<file path="src/rtl/mult_div_unit.sv">
// Multi-cycle multiply/divide unit with architectural HI/LO registers.
// Iterative shift-add multiply (or single-cycle when FAST_MUL=1) and restoring
// divide on operand magnitudes. A FIX cycle then applies sign correction and
// writes HI/LO. A busy/done handshake and a flush cancel are provided.
module mult_div_unit #(
    parameter int unsigned WIDTH    = 32,
    parameter int unsigned FAST_MUL = 0
) (
    input  logic             clock,
    input  logic             reset_n,
    input  logic             start,
    input  logic [2:0]       op,
    input  logic [WIDTH-1:0] rs_data,
    input  logic [WIDTH-1:0] rt_data,
    input  logic             cancel,
    output logic             busy,
    output logic             done,
    output logic             div_zero,
    output logic [WIDTH-1:0] hi,
    output logic [WIDTH-1:0] lo
);

    localparam int unsigned CW = $clog2(WIDTH + 1);
    localparam int unsigned DW = 2 * WIDTH;

    localparam logic [2:0] OP_MULT  = 3'b000;
    localparam logic [2:0] OP_MULTU = 3'b001;
    localparam logic [2:0] OP_DIV   = 3'b010;
    localparam logic [2:0] OP_DIVU  = 3'b011;
    localparam logic [2:0] OP_MTHI  = 3'b100;
    localparam logic [2:0] OP_MTLO  = 3'b101;

    typedef enum logic [1:0] {
        S_IDLE = 2'd0,
        S_RUN  = 2'd1,
        S_FIX  = 2'd2
    } state_e;

    state_e           state_q, state_d;
    logic [CW-1:0]    cnt_q, cnt_d;
    logic             is_div_q, is_div_d;
    logic             neg_a_q, neg_a_d;     // negate product / quotient
    logic             neg_r_q, neg_r_d;     // negate remainder
    logic [WIDTH-1:0] rs_q, rs_d;           // raw dividend for divide-by-zero
    logic [WIDTH-1:0] opb_q, opb_d;         // multiplicand or divisor magnitude
    logic [WIDTH-1:0] wh_q, wh_d;           // partial product high / remainder
    logic [WIDTH-1:0] wl_q, wl_d;           // multiplier shift / quotient
    logic [WIDTH-1:0] hi_q, hi_d;
    logic [WIDTH-1:0] lo_q, lo_d;
    logic             busy_q, busy_d;
    logic             done_q, done_d;
    logic             div_zero_q, div_zero_d;

    logic             op_valid, accept, op_signed, rs_neg, rt_neg;
    logic [WIDTH-1:0] rs_mag, rt_mag;
    logic [DW-1:0]    fast_mag, fast_prod, fix_prod;
    logic [WIDTH:0]   mul_sum, div_trial;
    logic             div_ge;
    logic [WIDTH-1:0] div_rem, quot, rem;

    // Operand decode, magnitudes and per-iteration datapath
    assign op_valid  = (op <= OP_MTLO);
    assign accept    = start && (state_q == S_IDLE) && op_valid && !cancel;
    assign op_signed = (op == OP_MULT) || (op == OP_DIV);
    assign rs_neg    = op_signed && rs_data[WIDTH-1];
    assign rt_neg    = op_signed && rt_data[WIDTH-1];
    assign rs_mag    = rs_neg ? (~rs_data + WIDTH'(1)) : rs_data;
    assign rt_mag    = rt_neg ? (~rt_data + WIDTH'(1)) : rt_data;

    assign fast_mag  = DW'(rs_mag) * DW'(rt_mag);
    assign fast_prod = (rs_neg ^ rt_neg) ? (~fast_mag + DW'(1)) : fast_mag;

    assign mul_sum   = {1'b0, wh_q} + (wl_q[0] ? {1'b0, opb_q} : {(WIDTH + 1){1'b0}});
    assign div_trial = {wh_q, wl_q[WIDTH-1]};
    assign div_ge    = (div_trial >= {1'b0, opb_q});
    assign div_rem   = div_trial[WIDTH-1:0] - opb_q;

    assign fix_prod  = neg_a_q ? (~{wh_q, wl_q} + DW'(1)) : {wh_q, wl_q};
    assign quot      = neg_a_q ? (~wl_q + WIDTH'(1)) : wl_q;
    assign rem       = neg_r_q ? (~wh_q + WIDTH'(1)) : wh_q;

    // Next-state, iteration and HI/LO write logic
    always_comb begin
        state_d    = state_q;
        cnt_d      = cnt_q;
        is_div_d   = is_div_q;
        neg_a_d    = neg_a_q;
        neg_r_d    = neg_r_q;
        rs_d       = rs_q;
        opb_d      = opb_q;
        wh_d       = wh_q;
        wl_d       = wl_q;
        hi_d       = hi_q;
        lo_d       = lo_q;
        done_d     = 1'b0;
        div_zero_d = div_zero_q;

        case (state_q)
            S_IDLE: begin
                if (accept) begin
                    div_zero_d = 1'b0;
                    case (op)
                        OP_MTHI: begin
                            hi_d   = rs_data;
                            done_d = 1'b1;
                        end
                        OP_MTLO: begin
                            lo_d   = rs_data;
                            done_d = 1'b1;
                        end
                        OP_MULT, OP_MULTU: begin
                            if (FAST_MUL != 0) begin
                                {hi_d, lo_d} = fast_prod;
                                done_d       = 1'b1;
                            end else begin
                                state_d  = S_RUN;
                                cnt_d    = '0;
                                is_div_d = 1'b0;
                                neg_a_d  = rs_neg ^ rt_neg;
                                opb_d    = rs_mag;
                                wh_d     = '0;
                                wl_d     = rt_mag;
                            end
                        end
                        OP_DIV, OP_DIVU: begin
                            state_d    = S_RUN;
                            cnt_d      = '0;
                            is_div_d   = 1'b1;
                            neg_a_d    = rs_neg ^ rt_neg;
                            neg_r_d    = rs_neg;
                            rs_d       = rs_data;
                            opb_d      = rt_mag;
                            wh_d       = '0;
                            wl_d       = rs_mag;
                            div_zero_d = (rt_data == '0);
                        end
                        default: ;
                    endcase
                end
            end
            S_RUN: begin
                if (cancel) begin
                    state_d = S_IDLE;
                    cnt_d   = '0;
                end else begin
                    if (is_div_q) begin
                        wh_d = div_ge ? div_rem : div_trial[WIDTH-1:0];
                        wl_d = {wl_q[WIDTH-2:0], div_ge};
                    end else begin
                        wh_d = mul_sum[WIDTH:1];
                        wl_d = {mul_sum[0], wl_q[WIDTH-1:1]};
                    end
                    cnt_d = cnt_q + CW'(1);
                    if (cnt_q == CW'(WIDTH - 1)) begin
                        state_d = S_FIX;
                    end
                end
            end
            S_FIX: begin
                state_d = S_IDLE;
                cnt_d   = '0;
                if (!cancel) begin
                    done_d = 1'b1;
                    if (is_div_q) begin
                        if (div_zero_q) begin
                            lo_d = '1;
                            hi_d = rs_q;
                        end else begin
                            lo_d = quot;
                            hi_d = rem;
                        end
                    end else begin
                        {hi_d, lo_d} = fix_prod;
                    end
                end
            end
            default: begin
                state_d = S_IDLE;
                cnt_d   = '0;
            end
        endcase

        busy_d = (state_d != S_IDLE);
    end

    // State and datapath registers
    always_ff @(posedge clock or negedge reset_n) begin
        if (!reset_n) begin
            state_q    <= S_IDLE;
            cnt_q      <= '0;
            is_div_q   <= 1'b0;
            neg_a_q    <= 1'b0;
            neg_r_q    <= 1'b0;
            rs_q       <= '0;
            opb_q      <= '0;
            wh_q       <= '0;
            wl_q       <= '0;
            hi_q       <= '0;
            lo_q       <= '0;
            busy_q     <= 1'b0;
            done_q     <= 1'b0;
            div_zero_q <= 1'b0;
        end else begin
            state_q    <= state_d;
            cnt_q      <= cnt_d;
            is_div_q   <= is_div_d;
            neg_a_q    <= neg_a_d;
            neg_r_q    <= neg_r_d;
            rs_q       <= rs_d;
            opb_q      <= opb_d;
            wh_q       <= wh_d;
            wl_q       <= wl_d;
            hi_q       <= hi_d;
            lo_q       <= lo_d;
            busy_q     <= busy_d;
            done_q     <= done_d;
            div_zero_q <= div_zero_d;
        end
    end

    assign busy     = busy_q;
    assign done     = done_q;
    assign div_zero = div_zero_q;
    assign hi       = hi_q;
    assign lo       = lo_q;

endmodule

</file>
<file path="config.mk">
export PLATFORM = ihp-sg13g2
export DESIGN_NAME = mult_div_unit
export DESIGN_NICKNAME = d
export VERILOG_FILES = /design/src/rtl/mult_div_unit.sv
export SDC_FILE = /design/constraint.sdc
export NUM_CORES = 1
export LEC_CHECK = 0
export ABC_AREA = 1
export BUFFER_PORTS_ARGS = -buffer_cell sg13g2_buf_2
export CAP_MARGIN = 30
export CORE_MARGIN = 25
export CORE_UTILIZATION = 50
export CTS_CLUSTER_DIAMETER = 30
export DETAILED_ROUTE_END_ITERATION = 12
export PLACE_DENSITY = 0.68
export SETUP_SLACK_MARGIN = 0.02
export SYNTH_ARGS = -nofsm -noshare
export SYNTH_HDL_FRONTEND = slang
export SYNTH_SLANG_ARGS = --single-unit
</file>
<file path="constraint.sdc">
create_clock -name clock -period 7.2 [get_ports clock]
set_input_delay 1.08 -clock clock [delete_from_list [all_inputs] [get_ports clock]]
set_output_delay 1.08 -clock clock [all_outputs]
set_load 0.05 [all_outputs]
</file>
==> results of run 1 <==
metal layers:
layer   track usage (%)  up-vias
Metal5           0.0576        -
Metal4            0.455       16
Metal3             20.4      733
Metal2             26.9     8564
Metal1                -     9325
worst max-delay path, delay by kind of cell, from the launching register on:
family                 cells  cell delay [ps]
AOI/OAI and AO/OA          3              300
DFF                        1              200
buffers and inverters     13             1090
and+or+nand+nor           27             2560
state kept, by name, summed over array words and instances (netlist names), 2 cells and up:
register and flops:
rs_q 32, lo 32, state_q 2, cnt_q 6, hi 32, wh_q 32
wl_q 32, opb_q 32
synth_stat cells, types with 8 or more instances:
cell	n	area (um2)
o21ai_1	299	2710
nor3_1	56	508
a21o_1	33	419
nor2_1	203	1470
xor2_1	27	392
inv_1	307	1670
nand3b_1	15	191
nand3_1	195	1770
nand2b_1	52	472
buf_2	32	290
a21oi_1	296	2690
inv_2	16	116
nor2_2	28	305
nand2_1	417	3030
nand2_2	8	87.1
nor2b_1	24	218
a21oi_2	18	261
dfrbpq_1	206	10100
xnor2_1	84	1220
a22oi_1	107	1160
buf_1	175	1270
cell type report:
type	instances	area, um2	area share, %
multi-input cells	1886	17200	47.6
flip-flops and latches	206	10100	27.9
clock buffers	88	3840	10.6
repair buffers	373	2960	8.17
inverters	328	1840	5.09
clock inverters	30	207	0.572
worst max path at each step:
stage	endpoint	from	cells after the start	slack [ps]
2_1_floorplan	wl_q[31]$_DFFE_PN0P_	rt_data[2]	34	3390
3_3_place_gp	wl_q[31]$_DFFE_PN0P_	rt_data[2]	35	2870
3_5_place_dp	wl_q[31]$_DFFE_PN0P_	rt_data[2]	35	2830
4_1_cts	hi[13]$_DFFE_PN0P_	wl_q[1]$_DFFE_PN0P_	43	2930
5_1_grt	hi[7]$_DFFE_PN0P_	wl_q[1]$_DFFE_PN0P_	43	2450
6_report	hi[15]$_DFFE_PN0P_	wl_q[1]$_DFFE_PN0P_	43	2900
logic make-up after synthesis:
kind of cell    after synthesis  share of synthesized area (%)
compound gates              754                           23.4
xor+xnor                    111                           5.20
mux                           4                          0.234
buf+inv                     548                           11.8
flops                       206                           32.6
simple gates               1017                           26.8
power by group through the flow:
| stage | clock network [mW] | registers (mW) | logic, mW |
|---|---|---|---|
| floorplan | 0 | 2.21 | 1.38 |
| global placement | 0 | 2.14 | 1.91 |
| detailed placement | 0 | 2.15 | 1.94 |
| CTS | 2.30 | 2.14 | 1.96 |
| global route | 2.36 | 2.18 | 2.19 |
| finish | 2.30 | 2.15 | 1.99 |
==> results.json, run 1 <==
{
  "outcome": "complete, but fails checks",
  "violations": "max-fanout violations",
  "crit_type": "register to register",
  "yosysSeqAreaShare_pct": 32.6,
  "min_period_ps": 4300,
  "grt_max_degree": 17,
  "timing.final.ws_setup_ps": 2900,
  "reg2reg_depth": 43,
  "setup_viol": 0,
  "clockPowerShare_pct": 35.7,
  "worstReg2RegEnd": "hi[15]$_DFFE_PN0P_",
  "fillCellCount": 3415,
  "dpl_worst_slack_ps": 2830,
  "synth_ff_type": "dfrbpq_1",
  "grt_use_total_pct": 11.8,
  "finalInstanceArea_um2": 36200,
  "grt_pass1_vias": 18200,
  "comb_power_share_pct": 30.9,
  "clk_latency_ps": 400,
  "drc_errors": 0,
  "antenna_found_initial": 0,
  "cellLeakagePower_nw": 1770,
  "die_width_um": 299,
  "yosysUniqueCellTypes": 33,
  "placed_area_um2": 32100,
  "port_buffers": 137,
  "finalCritPeriodShare_pct": 59.7,
  "drtIter0Drc": 1442,
  "fmax_mhz": 232,
  "final_core_util_pct": 59.3,
  "firstDrtPassIters": 5,
  "final_nets": 2942,
  "rsz0062_at_grt": "false",
  "grt_first_pass_wirelength_um": 124000,
  "whs_ps": 293,
  "syn_avg_cell_area_um2": 11.7,
  "clk_pin_slew_ps": 20,
  "critPathRequiredTime_ps": 7460,
  "viasPerCell": 6.40,
  "finalPower_mw": 6.44,
  "h-tree-depth": 4,
  "cts_tree": "built",
  "syn-num-nets": 2711,
  "clock_path_buffers": 3,
  "ir_drop_mv": 4.15,
  "core_area_um2": 61000,
  "crit_path_start_kind": "register",
  "cts-root-buf": "buf_8",
  "hp-start": "lo[28]$_DFFE_PN0P_",
  "cts_sinks": 206,
  "worst_slew_pin_slew_ps": 503,
  "post_cts_resize_count": 0,
  "p_per_area_nw_per_um2": 178,
  "cts_buffers": 76,
  "holdPathStages": 2,
  "routedWlPerCell_um": 28.1,
  "path_max_fanout": 7,
  "wl_metal4_um": 4830,
  "tns_ps": 0,
  "maxSlewViolCount": 0,
  "row_count": 65,
  "yosys_warnings": 1,
  "cap_viol_max_count": 0,
  "hold-path-endpoint": "lo[28]$_DFFE_PN0P_",
  "crit_slowest_cell": "buf_1",
  "switching_share_pct": 32.8,
  "top_layer": "Metal5",
  "min_path_type": "register to register",
  "critPathMostFrequentCell": "nor2_2",
  "critical_path_arrival_ps": 4560,
  "drtAntennaViolNets": 0,
  "fin_skew_ps": 13.4,
  "internal-power_mw": 4.33,
  "wl_metal2_um": 37600,
  "dr_total_vias": 18600,
  "synth_seq_cells": 206,
  "dp_hpwl_um": 65100,
  "postCtsSetupBuffers": 0,
  "holdBufCountCts": 0,
  "routed-wl-metal3_um": 39000,
  "area_growth_pct": 16.8,
  "fanout_violations": 1,
  "antenna_cells": 0,
  "start_util_pct": 50.8,
  "critPathMaxStageDelay_ps": 230,
  "r2r_setup_slack_ps": 2900,
  "instances_no_fill": 2911,
  "synthCells": 2640,
  "power_switching_mw": 2.11,
  "finalWeightedCongestion": 0.524,
  "syn-cell-area_um2": 31000,
  "r2r_start": "wl_q[1]$_DFFE_PN0P_",
  "tap_cells": 0,
  "drive_gt1_share_pct": 11.1,
  "fp.dieArea_um2": 89300,
  "maxSlewHeadroom_pct": 80.0,
  "p_seq_share_pct": 33.4,
  "wirelength_um": 81700,
  "final_common_cell": "nand2_1",
  "end_kind": "register",
  "die_h_um": 299,
  "final_cell_mix": "417 x nand2_1, 319 x inv_1, 299 x o21ai_1",
  "placed_cells": 2793,
  "overflow": 0,
  "hold_viol": 0,
  "io_pins": 138
}
No activity file was read; power rests on OpenSTA's default activity.
==> run 2: changes to the inputs <==
- PLACE_DENSITY: 0.68 -> 0.7
- clock period: 7.2 -> 3.7 ns (I/O delays scaled with it)
==> run 2 against run 1 <==
The run ends with max-fanout violations, negative setup slack unresolved. Clock skew down 3.5 ps. Non-clock buffer count increased by 121. Critical path depth rose by 5. Clock power up 100%. Via count up 4.2%. Utilization is 2.5 points higher. Combinational power grew 110%.
==> results.json, run 2 (synthesis gave the netlist of run 1 again) <==
{
  "cap_viol_max_count": 0,
  "final_core_util_pct": 61.8,
  "drc_errors": 0,
  "core_area_um2": 61000,
  "top_layer": "Metal5",
  "grt_pass1_vias": 18000,
  "viasPerCell": 6.40,
  "hold_viol": 0,
  "holdPathStages": 1,
  "fmax_mhz": 259,
  "routed-wl-metal3_um": 38300,
  "wl_metal4_um": 6750,
  "regArea_um2": 10100,
  "end_kind": "register",
  "holdBufCountCts": 0,
  "min_period_ps": 3860,
  "fillCellCount": 3272,
  "area_growth_pct": 21.7,
  "finalWeightedCongestion": 0.524,
  "hold-path-endpoint": "state_q[1]$_DFF_PN0_",
  "timing.final.ws_setup_ps": -165,
  "violations": "max-fanout violations, negative setup slack",
  "whs_ps": 290,
  "grt_first_pass_wirelength_um": 124000,
  "maxSlewViolCount": 0,
  "final_cell_mix": "396 x nand2_1, 334 x buf_1, 313 x inv_1",
  "die_h_um": 299,
  "rsz0062_at_grt": "true",
  "tap_cells": 0,
  "antenna_found_initial": 0,
  "wirelength_um": 83800,
  "outcome": "complete, but fails checks",
  "critPathRequiredTime_ps": 3960,
  "start_util_pct": 50.8,
  "final_nets": 3063,
  "clock_path_buffers": 3,
  "worst_slew_pin_slew_ps": 493,
  "cts_sinks": 206,
  "r2r_setup_slack_ps": -160,
  "routedWlPerCell_um": 27.6,
  "drive_gt1_share_pct": 13.6,
  "die_width_um": 299,
  "crit_path_start_kind": "register",
  "p_per_area_nw_per_um2": 343,
  "overflow": 0,
  "dp_hpwl_um": 64500,
  "fanout_violations": 1,
  "io_pins": 138,
  "grt_use_total_pct": 11.8,
  "min_path_type": "register to register",
  "critPathMostFrequentCell": "buf_1",
  "critPathMaxStageDelay_ps": 180,
  "ir_drop_mv": 8.54,
  "reg2reg_depth": 48,
  "fin_skew_ps": 9.82,
  "drtAntennaViolNets": 0,
  "tns_ps": -165,
  "crit_slowest_cell": "dfrbpq_2",
  "final_common_cell": "nand2_1",
  "multi_input_area_um2": 17500,
  "row_count": 65,
  "firstDrtPassIters": 7,
  "clk_latency_ps": 400,
  "crit_type": "register to register",
  "finalPower_mw": 12.9,
  "maxSlewHeadroom_pct": 80.3,
  "fp.dieArea_um2": 89300,
  "wl_metal2_um": 38600,
  "setup_viol": 1,
  "cellLeakagePower_nw": 1710,
  "hp-start": "cnt_q[5]$_DFFE_PN0P_",
  "finalCritPeriodShare_pct": 104,
  "cts-root-buf": "buf_8",
  "r2r_start": "wl_q[1]$_DFFE_PN0P_",
  "cts_buffers": 76,
  "cpLargestDelayFamily": "buffers and inverters",
  "path_max_fanout": 3,
  "cts_tree": "built",
  "path_buf_inv": 35,
  "grt_max_degree": 17,
  "drtIter0Drc": 1575,
  "critical_path_arrival_ps": 4130,
  "worstReg2RegEnd": "lo[12]$_DFFE_PN0P_",
  "port_buffers": 137,
  "clk_pin_slew_ps": 20,
  "h-tree-depth": 4,
  "dr_total_vias": 19400,
  "antenna_cells": 0
}
[run 2: what timing repair did]
action / CTS / global route
endpoints found under the setup margin: 2 / 69
pin swaps: 1 / 48
setup buffers: 1 / 94
gates resized for setup: 1 / 74
[run 2: how the worst max path moves through the flow]
stage,end,startpoint,depth (start not counted),slack [ps]
floorplan,wl_q[31]$_DFFE_PN0P_,rt_data[2],34,410
global placement,wl_q[31]$_DFFE_PN0P_,rt_data[2],35,40
detailed placement,hi[30]$_DFFE_PN0P_,wh_q[0]$_DFFE_PN0P_,37,-5
CTS,hi[30]$_DFFE_PN0P_,wh_q[0]$_DFFE_PN0P_,37,7
global route,lo[12]$_DFFE_PN0P_,wl_q[1]$_DFFE_PN0P_,48,-350
finish,lo[12]$_DFFE_PN0P_,wl_q[1]$_DFFE_PN0P_,48,-160
[run 2: metal layers]
metal,vias up,global-route usage (%)
Metal5,-,0
Metal4,20,0.758
Metal3,991,19.7
Metal2,8839,27.4
Metal1,9578,-
[run 2: metrics by stage]
| stage | cells | setup WS [ps] | cell area [um2] |
|---|---|---|---|
| floorplan | 2640 | 411 | 31000 |
| global placement | 2819 | 44.2 | 32400 |
| detailed placement | 2819 | -5.36 | 32400 |
| CTS | 2940 | 6.72 | 36600 |
| global route | 3034 | -354 | 37700 |
| finish | 3034 | -165 | 37700 |
[run 2: area by class of cell]
class | count | area share [%]
clock buffer | 93 | 10.5
clock inverter | 27 | 0.515
multi-input combinational | 1886 | 46.4
inverter | 328 | 4.91
timing repair buffer | 494 | 10.8
sequential | 206 | 26.8
[run 2: power breakdown]
part | switching (mW) | internal (mW)
sequential | 0.381 | 3.81
combinational | 2.71 | 1.42
clock | 1.16 | 3.44
total | 4.25 | 8.67
==> run 3: changes to the inputs <==
- CORE_MARGIN: 25 -> default
==> run 3 against run 2 <==
The run ends with max-fanout violations unresolved. First-iteration DRC count decreased by 21%. Clock power decreased by 4%. Combinational power about the same. Wire length decreased by 2.3%. Global-route usage increased by 1.1 points. Clock-buffer cell count decreased by 7. Die area decreased by 9.8%. Utilization decreased by 0.76 points. Critical path depth decreased by 6. Largest cell class unchanged.
==> results.json, run 3 (synthesis gave the netlist of run 1 again) <==
{
  "drc_errors": 0,
  "ir_drop_mv": 11.6,
  "cts-root-buf": "buf_8",
  "drtIter0Drc": 1245,
  "fp.dieArea_um2": 80600,
  "critical_path_arrival_ps": 3810,
  "instances_no_fill": 2984,
  "drive_gt1_share_pct": 13.2,
  "placed_area_um2": 32400,
  "worst_slew_pin_slew_ps": 422,
  "routed-wl-metal3_um": 37600,
  "h-tree-depth": 4,
  "routedWlPerCell_um": 27.4,
  "cap_viol_max_count": 0,
  "clk_latency_ps": 390,
  "grt_max_degree": 17,
  "hold_viol": 0,
  "cts_sinks": 206,
  "rsz0062_at_grt": "true",
  "r2r_start": "wl_q[0]$_DFFE_PN0P_",
  "core_area_um2": 61000,
  "grt_use_total_pct": 12.9,
  "top_layer": "Metal5",
  "grt_pass1_vias": 18100,
  "row_count": 65,
  "maxSlewHeadroom_pct": 83.2,
  "die_width_um": 284,
  "internal-power_mw": 8.52,
  "critPathMostFrequentCell": "nor2_2",
  "drtAntennaViolNets": 0,
  "clockPowerShare_pct": 34.8,
  "crit_type": "register to register",
  "clock_path_buffers": 3,
  "crit_slowest_cell": "dfrbpq_2",
  "outcome": "complete, but fails checks",
  "clk_pin_slew_ps": 20,
  "path_max_fanout": 8,
  "min_period_ps": 3540,
  "tap_cells": 0,
  "setup_viol": 0,
  "cpLargestDelayFamily": "simple AND/OR/NAND/NOR gates",
  "p_per_area_nw_per_um2": 342,
  "final_core_util_pct": 61.0,
  "cts_tree": "built",
  "start_util_pct": 50.8,
  "path_buf_inv": 11,
  "min_path_type": "register to register",
  "die_h_um": 284,
  "reg2reg_depth": 42,
  "critPathMaxStageDelay_ps": 180,
  "critical_path_depth": 42,
  "crit_start": "wl_q[0]$_DFFE_PN0P_",
  "dr_total_vias": 19000,
  "final_nets": 3016,
  "maxSlewViolCount": 0,
  "area_growth_pct": 20.2,
  "crit_path_start_kind": "register",
  "firstDrtPassIters": 5,
  "viasPerCell": 6.37,
  "finalWeightedCongestion": 0.530,
  "p_seq_share_pct": 32.9,
  "wl_metal4_um": 6410,
  "final_cell_mix": "403 x nand2_1, 323 x inv_1, 299 x o21ai_1",
  "critPathRequiredTime_ps": 3970,
  "io_pins": 138,
  "power_switching_mw": 4.22,
  "end_kind": "register",
  "wirelength_um": 81800,
  "port_buffers": 137,
  "setup.worst_path.end": "hi[9]$_DFFE_PN0P_",
  "overflow": 0,
  "switching_share_pct": 33.1,
  "worstReg2RegEnd": "hi[9]$_DFFE_PN0P_",
  "comb_power_share_pct": 32.3,
  "fmax_mhz": 282,
  "wl_metal2_um": 37600,
  "r2r_setup_slack_ps": 160,
  "fanout_violations": 1,
  "fin_skew_ps": 8.73,
  "finalInstanceArea_um2": 37200,
  "antenna_found_initial": 0,
  "cts_buffers": 78,
  "cellLeakagePower_nw": 1730,
  "final_common_cell": "nand2_1",
  "violations": "max-fanout violations",
  "grt_first_pass_wirelength_um": 123000,
  "placed_cells": 2816,
  "finalCritPeriodShare_pct": 95.7,
  "antenna_cells": 0,
  "dp_hpwl_um": 64300
}
-- run 3: cell count changes in the layout (fill, tap and decap cells not counted), moves of 2 or more --
cell,delta
a21o_1,+2
a21o_2,-2
a21oi_1,-3
a21oi_2,+3
buf_1,-47
buf_16,+2
buf_2,-2
buf_8,-9
inv_1,+10
inv_4,-5
nand2_1,+7
nand2_2,-7
-- run 3: layout make-up --
class	instances	area, um2
Fill cell	3286	23800
Multi-Input combinational cell	1886	17500
Timing Repair Buffer	445	3770
Sequential cell	206	10100
Inverter	328	1870
Clock inverter	33	209
Clock buffer	86	3790
-- run 3: what timing repair did --
action,CTS,global route
setup buffers,1,48
pin swaps,1,32
gates resized for setup,0,84
gates cloned,0,0
endpoints found under the setup margin,1,73
hold buffers,0,0
-- run 3: how the worst min path moves through the flow --
stage | start | endpoint | slack, ps | cells past startpoint
6_report | cnt_q[5]$_DFFE_PN0P_ | state_q[1]$_DFF_PN0_ | 290 | 1
5_1_grt | cnt_q[5]$_DFFE_PN0P_ | state_q[1]$_DFF_PN0_ | 300 | 1
4_1_cts | cnt_q[5]$_DFFE_PN0P_ | state_q[1]$_DFF_PN0_ | 290 | 1
2_1_floorplan | cnt_q[5]$_DFFE_PN0P_ | state_q[1]$_DFF_PN0_ | 260 | 1
3_5_place_dp | lo[1]$_DFFE_PN0P_ | lo[1]$_DFFE_PN0P_ | 280 | 2
3_3_place_gp | cnt_q[5]$_DFFE_PN0P_ | state_q[1]$_DFF_PN0_ | 270 | 1
-- run 3: layer usage --
| metal | up-vias | GRT usage, % |
|---|---|---|
| Metal2 | 8560 | 29.9 |
| Metal5 | - | 0 |
| Metal3 | 939 | 21.6 |
| Metal4 | 18 | 0.842 |
| Metal1 | 9479 | - |
-- run 3: power by group through the flow --
stage	Clock [mW]	Combinational, mW	Sequential, mW
4_1_cts	4.43	3.87	4.18
2_1_floorplan	0	2.69	4.31
6_report	4.43	4.11	4.20
3_5_place_dp	0	3.83	4.19
5_1_grt	4.55	4.50	4.25
3_3_place_gp	0	3.75	4.18
-- run 3: per-stage QoR --
stage               worst slack (ps)  total power, mW  setup TNS [ps]  hold slack [ps]
floorplan                        411             7.00               0              258
global placement                54.0             7.93               0              270
detailed placement             -2.64             8.02           -2.64              283
CTS                             43.1             12.5               0              287
global route                    -104             13.3           -1620              304
finish                           160             12.7               0              292
-- run 3: worst reg2reg max path: cells and delay by family, from the launching register on --
family / cells / stage delay, ps
AOI/OAI and AO/OA: 3 / 240
buffers and inverters: 11 / 540
DFF: 1 / 180
and+or+nand+nor: 28 / 2430
